$ cat src/rtl/dma_burst_sched.sv
// RX DMA burst-slot scheduler: per-burst fill/skip decisions into a ring of host buffers,
// credit-based buffer ownership, toggle-coded statistics events and graceful stop with flush.
module dma_burst_sched #(
    parameter int unsigned MAX_BUSRTS_BITS = 5,
    parameter int unsigned RING_BITS       = 5,
    parameter int unsigned CNT_BITS        = 16
) (
    input  logic                       clk,
    input  logic                       rst_n,
    input  logic                       dma_en,
    input  logic [MAX_BUSRTS_BITS-1:0] cfg_buff_brst_z,
    input  logic [RING_BITS-1:0]       cfg_ring_z,
    input  logic                       host_release_valid,
    input  logic [RING_BITS:0]         host_release_num,
    input  logic                       stop_req,
    input  logic                       brst_req_valid,
    output logic                       brst_req_ready,
    output logic                       grant_valid,
    output logic                       grant_fill,
    output logic [RING_BITS-1:0]       grant_buf_idx,
    output logic [MAX_BUSRTS_BITS-1:0] grant_brst_idx,
    output logic                       fifo_burst_fill,
    output logic                       fifo_burst_skip,
    output logic [RING_BITS:0]         credit,
    output logic [CNT_BITS-1:0]        ovr_cnt,
    output logic                       stop_done
);

    localparam int unsigned BW = MAX_BUSRTS_BITS;
    localparam int unsigned RW = RING_BITS;
    localparam int unsigned CW = RING_BITS + 1;
    localparam int unsigned SW = RING_BITS + 2;

    localparam logic [1:0] S_IDLE  = 2'd0;
    localparam logic [1:0] S_RUN   = 2'd1;
    localparam logic [1:0] S_FLUSH = 2'd2;
    localparam logic [1:0] S_DONE  = 2'd3;

    logic [1:0]          state, state_d;
    logic [BW-1:0]       cfg_brst_q, cfg_brst_d;
    logic [RW-1:0]       cfg_ring_q, cfg_ring_d;
    logic [RW-1:0]       wr_idx, wr_idx_d;
    logic [BW-1:0]       brst_idx, brst_idx_d;
    logic                owned_q, owned_d;
    logic [CW-1:0]       credit_d;
    logic [CNT_BITS-1:0] ovr_cnt_d;
    logic                grant_valid_d, grant_fill_d;
    logic [RW-1:0]       grant_buf_idx_d;
    logic [BW-1:0]       grant_brst_idx_d;
    logic                fill_tgl_d, skip_tgl_d, stop_done_d;

    logic                dec_en, dec_owned, wrap, consume, rel_en;
    logic [SW-1:0]       credit_sum, credit_cap;

    assign brst_req_ready = (state == S_RUN) & ~stop_req;

    // Next-state, decision and credit logic
    always_comb begin
        state_d          = state;
        cfg_brst_d       = cfg_brst_q;
        cfg_ring_d       = cfg_ring_q;
        wr_idx_d         = wr_idx;
        brst_idx_d       = brst_idx;
        owned_d          = owned_q;
        credit_d         = credit;
        ovr_cnt_d        = ovr_cnt;
        grant_valid_d    = 1'b0;
        grant_fill_d     = grant_fill;
        grant_buf_idx_d  = grant_buf_idx;
        grant_brst_idx_d = grant_brst_idx;
        fill_tgl_d       = fifo_burst_fill;
        skip_tgl_d       = fifo_burst_skip;
        dec_en           = 1'b0;
        dec_owned        = 1'b0;
        rel_en           = 1'b0;
        consume          = 1'b0;
        wrap             = (brst_idx == cfg_brst_q);
        credit_sum       = '0;
        credit_cap       = SW'(cfg_ring_q) + SW'(1);

        case (state)
            S_IDLE: begin
                if (dma_en) begin
                    state_d    = S_RUN;
                    cfg_brst_d = cfg_buff_brst_z;
                    cfg_ring_d = cfg_ring_z;
                    wr_idx_d   = '0;
                    brst_idx_d = '0;
                    owned_d    = 1'b0;
                    credit_d   = CW'(cfg_ring_z) + CW'(1);
                    ovr_cnt_d  = '0;
                end
            end
            S_RUN: begin
                rel_en = 1'b1;
                if (stop_req) begin
                    state_d = (brst_idx == '0) ? S_DONE : S_FLUSH;
                end else if (brst_req_valid) begin
                    dec_en    = 1'b1;
                    // Mode is fixed by the registered credit at the first slot of each buffer
                    dec_owned = (brst_idx == '0) ? (credit != '0) : owned_q;
                end
            end
            S_FLUSH: begin
                rel_en    = 1'b1;
                dec_en    = 1'b1;
                dec_owned = owned_q;
                if (wrap) begin
                    state_d = S_DONE;
                end
            end
            default: ;
        endcase

        if (!dma_en) begin
            state_d = S_IDLE;
            dec_en  = 1'b0;
            rel_en  = 1'b0;
        end

        if (dec_en) begin
            grant_valid_d    = 1'b1;
            grant_fill_d     = dec_owned & (state == S_RUN);
            grant_buf_idx_d  = wr_idx;
            grant_brst_idx_d = brst_idx;
            if (dec_owned && (state == S_RUN)) begin
                fill_tgl_d = ~fifo_burst_fill;
            end else begin
                skip_tgl_d = ~fifo_burst_skip;
            end
            owned_d = dec_owned;
            if (wrap) begin
                brst_idx_d = '0;
                if (dec_owned) begin
                    wr_idx_d = (wr_idx == cfg_ring_q) ? '0 : RW'(wr_idx + RW'(1));
                    consume  = (credit != '0);
                end else if (ovr_cnt != '1) begin
                    ovr_cnt_d = ovr_cnt + CNT_BITS'(1);
                end
            end else begin
                brst_idx_d = brst_idx + BW'(1);
            end
        end

        // Release and consume land together; ownership never exceeds the ring size
        if (rel_en) begin
            credit_sum = SW'(credit)
                       + (host_release_valid ? SW'(host_release_num) : SW'(0))
                       - SW'(consume);
            credit_d   = (credit_sum > credit_cap) ? CW'(credit_cap) : CW'(credit_sum);
        end

        stop_done_d = (state_d == S_DONE);
    end

    always_ff @(posedge clk or negedge rst_n) begin
        if (!rst_n) begin
            state           <= S_IDLE;
            cfg_brst_q      <= '0;
            cfg_ring_q      <= '0;
            wr_idx          <= '0;
            brst_idx        <= '0;
            owned_q         <= 1'b0;
            credit          <= '0;
            ovr_cnt         <= '0;
            grant_valid     <= 1'b0;
            grant_fill      <= 1'b0;
            grant_buf_idx   <= '0;
            grant_brst_idx  <= '0;
            fifo_burst_fill <= 1'b0;
            fifo_burst_skip <= 1'b0;
            stop_done       <= 1'b0;
        end else begin
            state           <= state_d;
            cfg_brst_q      <= cfg_brst_d;
            cfg_ring_q      <= cfg_ring_d;
            wr_idx          <= wr_idx_d;
            brst_idx        <= brst_idx_d;
            owned_q         <= owned_d;
            credit          <= credit_d;
            ovr_cnt         <= ovr_cnt_d;
            grant_valid     <= grant_valid_d;
            grant_fill      <= grant_fill_d;
            grant_buf_idx   <= grant_buf_idx_d;
            grant_brst_idx  <= grant_brst_idx_d;
            fifo_burst_fill <= fill_tgl_d;
            fifo_burst_skip <= skip_tgl_d;
            stop_done       <= stop_done_d;
        end
    end

endmodule

$ cat config.mk
export PLATFORM = asap7
export DESIGN_NAME = dma_burst_sched
export DESIGN_NICKNAME = d
export VERILOG_FILES = /design/src/rtl/dma_burst_sched.sv
export SDC_FILE = /design/constraint.sdc
export NUM_CORES = 1
export LEC_CHECK = 0
export ABC_AREA = 1
export BUFFER_PORTS_ARGS = -buffer_cell BUFx2_ASAP7_75t_R
export CAP_MARGIN = 0
export CORE_ASPECT_RATIO = 2
export CORE_MARGIN = 1.5
export CORE_UTILIZATION = 45
export CORNER = WC
export CTS_CLUSTER_DIAMETER = 40
export DETAILED_ROUTE_END_ITERATION = 8
export MAX_ROUTING_LAYER = M5
export PLACE_DENSITY = 0.66
export SKIP_LAST_GASP = 1
export SLEW_MARGIN = 20
export SYNTH_ARGS = -nofsm -noshare
export SYNTH_HDL_FRONTEND = slang
export SYNTH_SLANG_ARGS = --single-unit
$ cat constraint.sdc
# times in ps, capacitances in fF
create_clock -name clk -period 1120 [get_ports clk]
set_clock_uncertainty 10 [all_clocks]
set_input_delay 168 -clock clk [delete_from_list [all_inputs] [get_ports clk]]
set_output_delay 168 -clock clk [all_outputs]
set_load 1 [all_outputs]
==> results of run 1 <==
[critical path: cells and delay by family, from the launching register on]
family	cells	cell delay, ps
flip-flops	1	135
buffers and inverters	4	111
adder cells (fa/ha/maj)	3	192
AND/OR/NAND/NOR	6	225
AO/OA/AOI/OAI	8	287
[cells by family (layout without fill, tap and decap cells)]
group,count (synthesis),count (layout),synth area share (%)
AOI/OAI and AO/OA,111,111,19.7
xor gates and xnor gates,25,25,6.67
adders and majority gates,4,4,1.24
buffers and inverters,121,172,10.2
DFF,60,60,37.9
other,1,60,0.0728
and+or+nand+nor,149,149,24.3
[routing by layer]
metal | vias to the layer above | track usage [%] | routed length [um]
M1 | 1619 | - | -
M2 | 2258 | 12.0 | 368
M3 | 174 | 17.2 | 696
M4 | 46 | 1.63 | 67
M5 | 0 | 3.83 | 82
M6 | 0 | - | 0
M7 | - | - | 0
[through the flow]
step           setup WS (ps)  instance area (um2)
6_report                 124                 71.4
5_1_grt                 89.3                 71.4
4_1_cts                  124                 71.4
3_5_place_dp            93.4                 68.8
3_3_place_gp             110                 68.8
2_1_floorplan            145                 62.7
[cell type report]
type | instances | area [um2] | area share (%)
clock buffer | 15 | 2.64 | 3.69
inverter | 95 | 4.26 | 5.96
multi-input combinational | 289 | 31.1 | 43.6
sequential | 60 | 22.7 | 31.8
tap | 120 | 3.50 | 4.90
tie | 60 | 2.62 | 3.67
timing repair buffer | 62 | 4.53 | 6.35
[flip-flops by register name, summed over array words and instances, names as in the netlist, 2 cells and up]
name and count:
ovr_cnt 16, brst_idx 5, cfg_ring_q 5, wr_idx 5, state 2, grant_brst_idx 5, grant_buf_idx 5, credit 6
cfg_brst_q 5
[layout by cell type, fill, tap and decap left out, drive strengths merged]
master and instances:
INV 95, BUF 77, DFFASRHQN 60, TIEHI 60, NOR2 55, AO21 46
NAND2 36, AND2 26, XOR2 22, AOI21 17, OAI21 16, AO32 12
AND3 11, NAND3 9, AO22 7, OR3 6, OA21 5, AOI22 4
XNOR2 3, FA 3, OA211 2, OR2 2, NOR3 2, OAI22 1
AO221 1, OR4 1, AND4 1, MAJ 1
[where the power goes]
group | switching, uW | internal [uW] | total, uW
registers | 7.31 | 43.2 | 50.7
logic | 58.0 | 41.0 | 99.5
clock network | 18.8 | 36.7 | 55.5
[worst paths after layout]
path,depth (start not counted),endpoint,slack (ps)
setup / recovery,21,credit[3],124
hold / removal,1,ovr_cnt[9],74
setup reg to reg,21,credit[3],124
hold reg to reg,1,ovr_cnt[9],74
max in group asynchronous,2,ovr_cnt[3],828
min in group asynchronous,1,ovr_cnt[1],83
==> results_tabular.tex, run 1 <==
\begin{tabular}{lr}
\hline
Metric & Value \\
\hline
\multicolumn{2}{l}{\textbf{Drt}} \\
\quad Detailed-route via count & approximately 4.1k \\
\quad Number of vias per cell & around 6 \\
\quad Post-Route WL & about 1200 um \\
\quad Initial detailed-routing violation count & 89 \\
\quad ANT nets after route & 0 \\
\quad Average detailed-routed wire length per instance & between 1.5 and 2 um \\
\quad First-pass detailed-route iteration total & 4 \\
\quad Drc violations & 0 \\
\multicolumn{2}{l}{\textbf{Die}} \\
\quad Initial standard-cell utilization of the core & between 40\% and 50\% \\
\quad Total I/O pin count & 60 \\
\quad Die area & 216 um2 \\
\quad Area of the core region & roughly 130 um2 \\
\quad Die boundary width & around 11 um \\
\quad Overall die height & $\sim$19 um \\
\quad Row Count & 60 \\
\multicolumn{2}{l}{\textbf{STA}} \\
\quad Timing-limited maximum frequency & between 1 and 1.5 GHz \\
\quad Hold Vio Cnt, Final & 0 \\
\quad Final setup viols & 0 \\
\quad Final Hold Slack & approximately 74 ps \\
\quad Unrepaired setup endpoints after global routing & no \\
\quad Number of pins with negative max-slew slack in the final report & 0 \\
\quad Final setup TNS & 0 ps \\
\quad Crit share post-route & 88.9\% \\
\quad Worst slew margin & roughly a third \\
\quad Clock period minus worst slack & about 1000 ps \\
\quad Worst-Margin Slew & between 200 and 250 ps \\
\multicolumn{2}{l}{\textbf{Placed design}} \\
\quad Post-DP HPWL & around 1000 um \\
\quad Gp weighted congestion & between 0.6 and 0.7 \\
\quad Placed instance count & approximately 690 \\
\quad Port Buffer Count & 59 \\
\multicolumn{2}{l}{\textbf{Global route}} \\
\quad Residual overflow from global routing & 0 \\
\quad Maximum number of pins on one net before global-route repair & 33 \\
\quad GRT Total Usage & a little under a tenth \\
\quad Global-route wire length before repair & slightly below 2000 um \\
\quad Number of global-route vias before repair & 4,086 \\
\multicolumn{2}{l}{\textbf{Yosys}} \\
\quad Number of warnings issued by yosys & 1 \\
\quad Top cells by instance count after synthesis & INVx1\_ASAP7\_75t\_R (91), DFFASRHQNx1\_ASAP7\_75t\_R (60), NOR2x1\_ASAP7\_75t\_R (54) \\
\quad Area share of the leading cell type in the synthesized netlist & between 30\% and 40\% \\
\quad Synthesized instance count & roughly 470 \\
\quad Proportion of synthesized flip-flops having asynchronous set or reset & 100\% \\
\quad Register bit total from synthesis & 60 \\
\quad Distinct cell type count of the synthesized netlist & 36 \\
\quad Leading register cell type out of synthesis & DFFASRHQNx1\_ASAP7\_75t\_R \\
\quad Dominant cell by count in the synthesized netlist & INVx1\_ASAP7\_75t\_R \\
\quad Cell type with the highest aggregate area in the netlist & DFFASRHQNx1\_ASAP7\_75t\_R \\
\quad Sequential area share after synthesis & 37.9\% \\
\quad Main area contributors after synthesis & DFFASRHQNx1\_ASAP7\_75t\_R (38\%), NOR2x1\_ASAP7\_75t\_R (7.9\%), AO21x1\_ASAP7\_75t\_R (6.7\%) \\
\quad Post-synth design cell area & between 60 and 70 um2 \\
\quad Mean instance size in the synthesized netlist & 0.128 um2 \\
\multicolumn{2}{l}{\textbf{Min path}} \\
\quad Hold\_sp & ovr\_cnt[9] \\
\quad Path type of the worst min-delay path & flop to flop \\
\multicolumn{2}{l}{\textbf{Finish}} \\
\quad Final-layout fill cell count & around 750 \\
\quad Fraction of final layout cells with drive strength greater than 1 & 25.8\% \\
\quad Area Growth Syn to Fin & 18.9\% \\
\quad Non-filler instance count after layout & about 700 \\
\quad Number of nets at the end of the flow & approximately 600 \\
\quad \# diodes & 0 \\
\quad Final design utilization & around 54\% \\
\multicolumn{2}{l}{\textbf{Worst setup path}} \\
\quad Worst setup SP type & flop \\
\quad Largest fanout of any net on the critical path & 7 \\
\quad Origin of the critical flop-to-flop path & brst\_idx[2] \\
\quad Worst Path Required & roughly 1200 ps \\
\quad Worst setup path category & flop to flop \\
\quad Data arrival, critical path & 1045 ps \\
\quad Critical path, cell by cell & AND2x2 -> NAND2x1 -> NOR2x1 -> AND2x2 -> OAI21x1 -> AOI21x1 -> OAI21x1 -> INVx1 -> FAx1 -> INVx1 -> FAx1 -> INVx1 -> FAx1 -> OA21x2 -> INVx1 -> AOI21x1 -> OAI21x1 -> AOI21x1 -> NAND3x1 -> NAND2x1 -> AOI21x1 \\
\quad CP endpoint kind & flop \\
\quad CP max-delay cell & DFFASRHQNx1\_ASAP7\_75t\_R \\
\quad Delay of the slowest cell on the worst path & roughly 130 ps \\
\quad Critical path launch point & brst\_idx[2] \\
\multicolumn{2}{l}{\textbf{Clocking}} \\
\quad Maximum level of the CTS H-tree & 3 \\
\quad Maximum count of clock buffers along a single path & 2 \\
\quad Clock insertion delay at the later pin of the skew report & between 90 and 100 ps \\
\quad \# hold bufs at CTS & 0 \\
\quad CTS sink cnt & 60 \\
\quad Post-CTS setup repair buffer count & 0 \\
\quad Number of gates resized after CTS & 0 \\
\quad Clock buffers created by TritonCTS & 9 \\
\quad Root buffer cell & BUFx4\_ASAP7\_75t\_R \\
\quad Clock-pin slew of the registers on the worst-case setup and hold paths & 18 ps \\
\quad TritonCTS clock tree & built \\
\multicolumn{2}{l}{\textbf{Flow run}} \\
\quad Count of maximum capacitance violations & 0 \\
\multicolumn{2}{l}{\textbf{Power}} \\
\quad Ratio of total power to cell area & approximately 2900 nW/um2 \\
\quad Leak pwr & slightly below 0.7 uW \\
\quad Power after layout & 206 uW \\
\quad Peak supply drop & slightly above 0.001 V \\
\multicolumn{2}{l}{\textbf{Outcome}} \\
\quad Status & finished clean \\
\hline
\end{tabular}
No activity file was read; power rests on OpenSTA's default activity.
==> run 2: changes to the inputs <==
- CORE_MARGIN: 1.5 -> 0.5
==> run 2 against run 1 <==
Net effect:
- wire length shrank 13%
- cell count grew 0.14%
- flip-flop and latch count is the same
- clock power shrank 26%
- power shrank 8.1%
- utilization shrank 0.20 points
- critical path type unchanged
==> results_tabular.tex, run 2 (same netlist as run 1, synthesis figures left out) <==
\begin{tabular}{lr}
\hline
Metric & Value \\
\hline
\multicolumn{2}{l}{\textbf{Placed design}} \\
\quad Post-DP HPWL & 839 um (was 1000 um) \\
\quad Port Buffer Count & 59 (unchanged) \\
\quad Gp weighted congestion & 0.577 (was 0.633) \\
\multicolumn{2}{l}{\textbf{STA}} \\
\quad Number of pins with negative max-slew slack in the final report & 0 (unchanged) \\
\quad Hold Vio Cnt, Final & 0 (unchanged) \\
\quad Final setup TNS & 0 ps (unchanged) \\
\quad Clock period minus worst slack & 983 ps (was 996 ps) \\
\quad Timing-limited maximum frequency & 1.02 GHz (was 1.00 GHz) \\
\quad Unrepaired setup endpoints after global routing & no (unchanged) \\
\quad Final setup viols & 0 (unchanged) \\
\quad Crit share post-route & 87.8\% (was 88.9\%) \\
\quad Worst-Margin Slew & 175 ps (was 211 ps) \\
\quad Worst slew margin & 45.3\% (was 34.2\%) \\
\multicolumn{2}{l}{\textbf{Global route}} \\
\quad Number of global-route vias before repair & 3,852 (was 4,086) \\
\quad GRT Total Usage & 11.2\% (was 9.39\%) \\
\quad Global-route wire length before repair & 1760 um (was 1960 um) \\
\quad Maximum number of pins on one net before global-route repair & 37 (was 33) \\
\quad Residual overflow from global routing & 0 (unchanged) \\
\multicolumn{2}{l}{\textbf{Clocking}} \\
\quad Root buffer cell & BUFx4\_ASAP7\_75t\_R (unchanged) \\
\quad Clock buffers created by TritonCTS & 9 (unchanged) \\
\quad \# hold bufs at CTS & 0 (unchanged) \\
\quad Post-CTS setup repair buffer count & 0 (unchanged) \\
\quad Maximum level of the CTS H-tree & 3 (unchanged) \\
\quad CTS sink cnt & 60 (unchanged) \\
\quad Maximum count of clock buffers along a single path & 2 (unchanged) \\
\quad Clock insertion delay at the later pin of the skew report & 90 ps (was 93 ps) \\
\quad TritonCTS clock tree & built (unchanged) \\
\quad Number of gates resized after CTS & 0 (unchanged) \\
\quad Clock-pin slew of the registers on the worst-case setup and hold paths & 32 ps (was 18 ps) \\
\multicolumn{2}{l}{\textbf{Power}} \\
\quad Ratio of total power to cell area & 2670 nW/um2 (was 2880 nW/um2) \\
\quad Leak pwr & 0.676 uW (was 0.695 uW) \\
\quad Peak supply drop & 0.000904 V (was 0.00103 V) \\
\quad Power after layout & 189 uW (was 206 uW) \\
\multicolumn{2}{l}{\textbf{Finish}} \\
\quad Largest regs & ovr\_cnt (16), credit (6) (unchanged) \\
\quad Commonest cells after routing, fill and taps aside & INVx1\_ASAP7\_75t\_R (91), BUFx2\_ASAP7\_75t\_R (62), DFFASRHQNx1\_ASAP7\_75t\_R (60), TIEHIx1\_ASAP7\_75t\_R (60), NOR2x1\_ASAP7\_75t\_R (54) (was INVx1\_ASAP7\_75t\_R (91), BUFx2\_ASAP7\_75t\_R (63), DFFASRHQNx1\_ASAP7\_75t\_R (60), TIEHIx1\_ASAP7\_75t\_R (60), NOR2x1\_ASAP7\_75t\_R (54)) \\
\quad \# diodes & 0 (unchanged) \\
\quad Flip-flop count of the largest register, all copies and words added & 16 (unchanged) \\
\quad Final-layout fill cell count & 759 (was 753) \\
\quad Register with the most flip-flops & ovr\_cnt (unchanged) \\
\quad Number of nets at the end of the flow & 602 (unchanged) \\
\quad Fraction of final layout cells with drive strength greater than 1 & 25.9\% (was 25.8\%) \\
\quad Area Growth Syn to Fin & 17.7\% (was 18.9\%) \\
\quad Most common cell after layout, fill and taps aside & INVx1\_ASAP7\_75t\_R (unchanged) \\
\multicolumn{2}{l}{\textbf{Outcome}} \\
\quad Status & finished clean (unchanged) \\
\multicolumn{2}{l}{\textbf{Worst setup path}} \\
\quad Data arrival, critical path & 1034 ps (was 1045 ps) \\
\quad Largest fanout of any net on the critical path & 7 (unchanged) \\
\quad Worst setup SP type & flop (unchanged) \\
\quad Worst setup path category & flop to flop (unchanged) \\
\quad Worst Path Required & 1171 ps (was 1170 ps) \\
\quad CP endpoint kind & flop (unchanged) \\
\multicolumn{2}{l}{\textbf{Die}} \\
\quad Row Count & 60 (unchanged) \\
\quad Die boundary width & 9.17 um (was 11.2 um) \\
\quad Area of the core region & 131 um2 (was 132 um2) \\
\quad Total I/O pin count & 60 (unchanged) \\
\quad Initial standard-cell utilization of the core & 45.8\% (was 45.5\%) \\
\quad Overall die height & 17.3 um (was 19.3 um) \\
\quad Die area & 159 um2 (was 216 um2) \\
\multicolumn{2}{l}{\textbf{Drt}} \\
\quad Average detailed-routed wire length per instance & 1.51 um (was 1.73 um) \\
\quad Drc violations & 0 (unchanged) \\
\quad ANT nets after route & 0 (unchanged) \\
\quad Post-Route WL & 1060 um (was 1210 um) \\
\quad First-pass detailed-route iteration total & 3 (was 4) \\
\quad Number of vias per cell & 5.82 (was 5.84) \\
\quad Detailed-route via count & 4,089 (was 4,097) \\
\quad Initial detailed-routing violation count & 50 (was 89) \\
\multicolumn{2}{l}{\textbf{Flow run}} \\
\quad Count of maximum capacitance violations & 0 (unchanged) \\
\multicolumn{2}{l}{\textbf{Min path}} \\
\quad Path type of the worst min-delay path & flop to flop (unchanged) \\
\hline
\end{tabular}
-- run 2: metrics by stage --
step,setup slack (ps),hold slack [ps],instance area (um2),cells,util [%]
after global routing,92.3,75.7,70.7,702,53.9
after CTS,135,71.7,70.7,702,53.9
after detailed placement,98.7,71.8,68.8,686,52.4
final,137,70.5,70.7,702,53.9
after floorplan,145,69.0,62.7,530,-
after global placement,113,71.7,68.8,686,52.4
-- run 2: final timing paths --
| path | slack [ps] | to | from | depth (start not counted) |
|---|---|---|---|---|
| setup / recovery | 137 | credit[4] | brst_idx[2] | 20 |
| hold / removal | 70 | ovr_cnt[9] | ovr_cnt[9] | 1 |
| setup reg to reg | 137 | credit[4] | brst_idx[2] | 20 |
| hold reg to reg | 70 | ovr_cnt[9] | ovr_cnt[9] | 1 |
| max in group asynchronous | 837 | grant_buf_idx[2] | rst_n | 2 |
| min in group asynchronous | 89 | ovr_cnt[3] | rst_n | 1 |
-- run 2: area by class of cell --
type / instances / area (um2) / share of cell area (%)
tap: 120 / 3.50 / 4.95
multi-input combinational: 289 / 31.1 / 44.0
inverter: 95 / 4.26 / 6.02
clock inverter: 2 / 0.160 / 0.227
sequential: 60 / 22.7 / 32.2
tie: 60 / 2.62 / 3.71
timing repair buffer: 62 / 4.53 / 6.41
clock buffer: 14 / 1.75 / 2.47
-- run 2: layer usage --
layer	wire length (um)	GRT usage, %	up-vias
M3	575	18.4	190
M7	0	-	-
M6	0	-	0
M2	384	18.3	2238
M4	63	2.30	41
M5	33	2.85	0
M1	-	-	1620
-- run 2: where the power goes --
part           total [uW]  switching [uW]  internal (uW)  leakage [uW]
clock                41.2            18.1           23.1        0.0334
combinational        97.6            56.1           41.0         0.522
sequential           50.0            6.95           43.0         0.121
total                 189            81.2            107         0.676
-- run 2: worst max-delay path, cell delays in order, from the launching register on --
cell and delay, ps:
DFFASRHQNx1_ASAP7_75t_R 136, AND2x2_ASAP7_75t_R 56, NAND2x1_ASAP7_75t_R 25, NOR2x1_ASAP7_75t_R 37, AND2x2_ASAP7_75t_R 42, OAI21x1_ASAP7_75t_R 47
AOI21x1_ASAP7_75t_R 41, OAI21x1_ASAP7_75t_R 34, INVx1_ASAP7_75t_R 27, FAx1_ASAP7_75t_R 37, INVx1_ASAP7_75t_R 29, FAx1_ASAP7_75t_R 37
INVx1_ASAP7_75t_R 37, FAx1_ASAP7_75t_R 119, AND2x2_ASAP7_75t_R 65, AOI21x1_ASAP7_75t_R 23, OAI21x1_ASAP7_75t_R 25, NAND3x2_ASAP7_75t_R 42
AND2x2_ASAP7_75t_R 46, OAI21x1_ASAP7_75t_R 20, NAND2x2_ASAP7_75t_R 17
==> run 3: changes to the inputs <==
- REMOVE_ABC_BUFFERS: unset -> 1
==> run 3 against run 2 <==
Net effect:
- first-iteration DRC count up 2.0%
- utilization is 0.11 points lower
- register-to-register slack better by 18 ps
- worst hold slack better by 1.5 ps
- clock-buffer cell count shrank 4
- power shrank 2.0%
- sequential power about the same
- global-route usage fell by 0.17 points
- critical path depth stayed put
- via count shrank 0.46%
- highest routed layer unchanged
==> results_tabular.tex, run 3 (same netlist as run 1, synthesis figures left out) <==
\begin{tabular}{lr}
\hline
Metric & Value \\
\hline
\multicolumn{2}{l}{\textbf{Drt}} \\
\quad Drc violations & 0 (unchanged) \\
\quad Average detailed-routed wire length per instance & 1.48 um (was 1.51 um) \\
\quad Post-Route WL & 1040 um (was 1060 um) \\
\quad Sum of M4 wire segment lengths after detailed routing & 70 um (was 63 um) \\
\quad Detailed-route via count & 4,070 (was 4,089) \\
\quad Routed length on M2 & 380 um (was 384 um) \\
\quad Number of vias per cell & 5.79 (was 5.82) \\
\quad Initial detailed-routing violation count & 51 (was 50) \\
\quad Amount of wire on M3 after detailed routing & 560 um (was 575 um) \\
\quad First-pass detailed-route iteration total & 4 (was 3) \\
\quad ANT nets after route & 0 (unchanged) \\
\multicolumn{2}{l}{\textbf{Global route}} \\
\quad Residual overflow from global routing & 0 (unchanged) \\
\quad Maximum number of pins on one net before global-route repair & 35 (was 37) \\
\quad Global-route wire length before repair & 1750 um (was 1760 um) \\
\quad GRT Total Usage & 11.0\% (was 11.2\%) \\
\quad Number of global-route vias before repair & 3,866 (was 3,852) \\
\multicolumn{2}{l}{\textbf{STA}} \\
\quad Crit share post-route & 86.2\% (was 87.8\%) \\
\quad Final setup viols & 0 (unchanged) \\
\quad Worst slew margin & 28.4\% (was 45.3\%) \\
\quad Unrepaired setup endpoints after global routing & no (unchanged) \\
\quad Number of pins with negative max-slew slack in the final report & 0 (unchanged) \\
\quad Hold Vio Cnt, Final & 0 (unchanged) \\
\quad Final setup TNS & 0 ps (unchanged) \\
\quad Worst-Margin Slew & 229 ps (was 175 ps) \\
\quad Clock period minus worst slack & 965 ps (was 983 ps) \\
\quad Timing-limited maximum frequency & 1.04 GHz (was 1.02 GHz) \\
\quad Final Hold Slack & 71.9 ps (was 70.5 ps) \\
\multicolumn{2}{l}{\textbf{Clocking}} \\
\quad TritonCTS clock tree & built (unchanged) \\
\quad Number of gates resized after CTS & 0 (unchanged) \\
\quad Root buffer cell & BUFx4\_ASAP7\_75t\_R (unchanged) \\
\quad Maximum count of clock buffers along a single path & 2 (unchanged) \\
\quad Maximum level of the CTS H-tree & 3 (unchanged) \\
\quad \# hold bufs at CTS & 0 (unchanged) \\
\quad Clock insertion delay at the later pin of the skew report & 92 ps (was 90 ps) \\
\quad CTS sink cnt & 60 (unchanged) \\
\quad Clock-pin slew of the registers on the worst-case setup and hold paths & 34 ps (was 32 ps) \\
\quad Post-CTS setup repair buffer count & 0 (unchanged) \\
\quad Clock buffers created by TritonCTS & 9 (unchanged) \\
\multicolumn{2}{l}{\textbf{Finish}} \\
\quad Fraction of final layout cells with drive strength greater than 1 & 26.1\% (was 25.9\%) \\
\quad Area Growth Syn to Fin & 17.4\% (was 17.7\%) \\
\quad Most common cell after layout, fill and taps aside & INVx1\_ASAP7\_75t\_R (unchanged) \\
\quad \# diodes & 0 (unchanged) \\
\quad Number of nets at the end of the flow & 603 (was 602) \\
\quad Register with the most flip-flops & ovr\_cnt (unchanged) \\
\quad Final design utilization & 53.8\% (was 53.9\%) \\
\quad Flip-flop count of the largest register, all copies and words added & 16 (unchanged) \\
\quad Area of all placed cells without fillers & 70.6 um2 (was 70.7 um2) \\
\quad Largest regs & ovr\_cnt (16), credit (6) (unchanged) \\
\quad Commonest cells after routing, fill and taps aside & INVx1\_ASAP7\_75t\_R (91), BUFx2\_ASAP7\_75t\_R (62), DFFASRHQNx1\_ASAP7\_75t\_R (60), TIEHIx1\_ASAP7\_75t\_R (60), NOR2x1\_ASAP7\_75t\_R (54) (unchanged) \\
\quad Final-layout fill cell count & 751 (was 759) \\
\multicolumn{2}{l}{\textbf{Worst setup path}} \\
\quad Cell count of the worst reg-to-reg path & 20 (unchanged) \\
\quad Data arrival, critical path & 1017 ps (was 1034 ps) \\
\quad Worst Path Required & 1172 ps (was 1171 ps) \\
\quad Worst setup SP type & flop (unchanged) \\
\quad Largest fanout of any net on the critical path & 6 (was 7) \\
\quad Crit Reg-Reg Endpoint & credit[4] (unchanged) \\
\quad Worst reg2reg setup slack & 155 ps (was 137 ps) \\
\quad CP endpoint kind & flop (unchanged) \\
\quad Worst setup path category & flop to flop (unchanged) \\
\quad Origin of the critical flop-to-flop path & brst\_idx[3] (was brst\_idx[2]) \\
\multicolumn{2}{l}{\textbf{Die}} \\
\quad Area of the core region & 131 um2 (unchanged) \\
\quad Total I/O pin count & 60 (unchanged) \\
\quad Initial standard-cell utilization of the core & 45.8\% (unchanged) \\
\quad Die area & 159 um2 (unchanged) \\
\quad Row Count & 60 (unchanged) \\
\quad Overall die height & 17.3 um (unchanged) \\
\quad Die boundary width & 9.17 um (unchanged) \\
\multicolumn{2}{l}{\textbf{Min path}} \\
\quad Path type of the worst min-delay path & flop to flop (unchanged) \\
\quad Number of cells on the worst hold path & 1 (unchanged) \\
\quad Worst min-delay path endpoint & ovr\_cnt[9] (unchanged) \\
\quad Hold\_sp & ovr\_cnt[9] (unchanged) \\
\multicolumn{2}{l}{\textbf{Placed design}} \\
\quad Post-DP HPWL & 814 um (was 839 um) \\
\quad Placed Area & 68.9 um2 (was 68.8 um2) \\
\quad Port Buffer Count & 59 (unchanged) \\
\quad Gp weighted congestion & 0.601 (was 0.577) \\
\multicolumn{2}{l}{\textbf{Power}} \\
\quad Leak pwr & 0.673 uW (was 0.676 uW) \\
\quad Peak supply drop & 0.00116 V (was 0.000904 V) \\
\quad Ratio of total power to cell area & 2620 nW/um2 (was 2670 nW/um2) \\
\multicolumn{2}{l}{\textbf{Flow run}} \\
\quad Count of maximum capacitance violations & 0 (unchanged) \\
\multicolumn{2}{l}{\textbf{Outcome}} \\
\quad Status & finished clean (unchanged) \\
\hline
\end{tabular}
[run 3: cell count changes in the layout (fill, tap and decap cells not counted)]
cell / previous run / this run
INVx6_ASAP7_75t_R: 0 / 1
INVx5_ASAP7_75t_R: 0 / 2
BUFx10_ASAP7_75t_R: 2 / 1
INVx4_ASAP7_75t_R: 2 / 3
BUFx8_ASAP7_75t_R: 2 / 0
[run 3: worst max path at each step]
stage	startpoint	to	slack, ps	cells after the start
after floorplan	stop_req	credit[4]	36	23
after global placement	stop_req	credit[4]	111	22
after detailed placement	stop_req	credit[4]	100	22
after CTS	brst_idx[3]	credit[4]	148	20
after global routing	brst_idx[3]	credit[4]	103	20
final	brst_idx[3]	credit[4]	155	20
[run 3: cell type report]
cell class / count / area (um2) / share of cell area (%)
repair buffers: 63 / 4.61 / 6.53
inverters: 95 / 4.26 / 6.03
well taps: 120 / 3.50 / 4.96
clock buffers: 10 / 1.12 / 1.59
flip-flops and latches: 60 / 22.7 / 32.2
multi-input cells: 289 / 31.1 / 44.1
clock inverters: 6 / 0.569 / 0.806
tie cells: 60 / 2.62 / 3.72
[run 3: critical path: stages (launching register included)]
cell and delay, ps:
DFFASRHQNx1_ASAP7_75t_R 127, AND2x2_ASAP7_75t_R 51, NAND2x1_ASAP7_75t_R 24, NOR2x1_ASAP7_75t_R 37, AND2x2_ASAP7_75t_R 42, OAI21x1_ASAP7_75t_R 46
AOI21x1_ASAP7_75t_R 41, OAI21x1_ASAP7_75t_R 33, INVx1_ASAP7_75t_R 27, FAx1_ASAP7_75t_R 37, INVx1_ASAP7_75t_R 29, FAx1_ASAP7_75t_R 37
INVx1_ASAP7_75t_R 36, FAx1_ASAP7_75t_R 121, AND2x2_ASAP7_75t_R 66, AOI21x1_ASAP7_75t_R 23, OAI21x1_ASAP7_75t_R 25, NAND3x2_ASAP7_75t_R 41
AND2x2_ASAP7_75t_R 45, OAI21x1_ASAP7_75t_R 20, NAND2x2_ASAP7_75t_R 17
[run 3: stage by stage]
| stage | cells | worst slack [ps] | power [uW] |
|---|---|---|---|
| 6_report | 703 | 155 | 185 |
| 5_1_grt | 703 | 103 | 193 |
| 4_1_cts | 703 | 148 | 186 |
| 3_5_place_dp | 687 | 99.6 | 148 |
| 3_3_place_gp | 687 | 111 | 148 |
| 2_1_floorplan | 504 | 35.8 | 134 |
[run 3: per-layer routing]
layer  track usage, %  share of wire, %  vias up
M7                  -                 0        -
M6                  -                 0        0
M5               2.56               2.6        0
M4               2.35               6.7       37
M3               18.3                54      173
M2               17.9                37     2238
M1                  -                 -     1622
[run 3: report_power, final]
group	switching (uW)	leakage, uW	internal, uW
Clock	20.9	0.0286	16.7
Combinational	56.0	0.523	41.0
Sequential	6.92	0.121	42.9
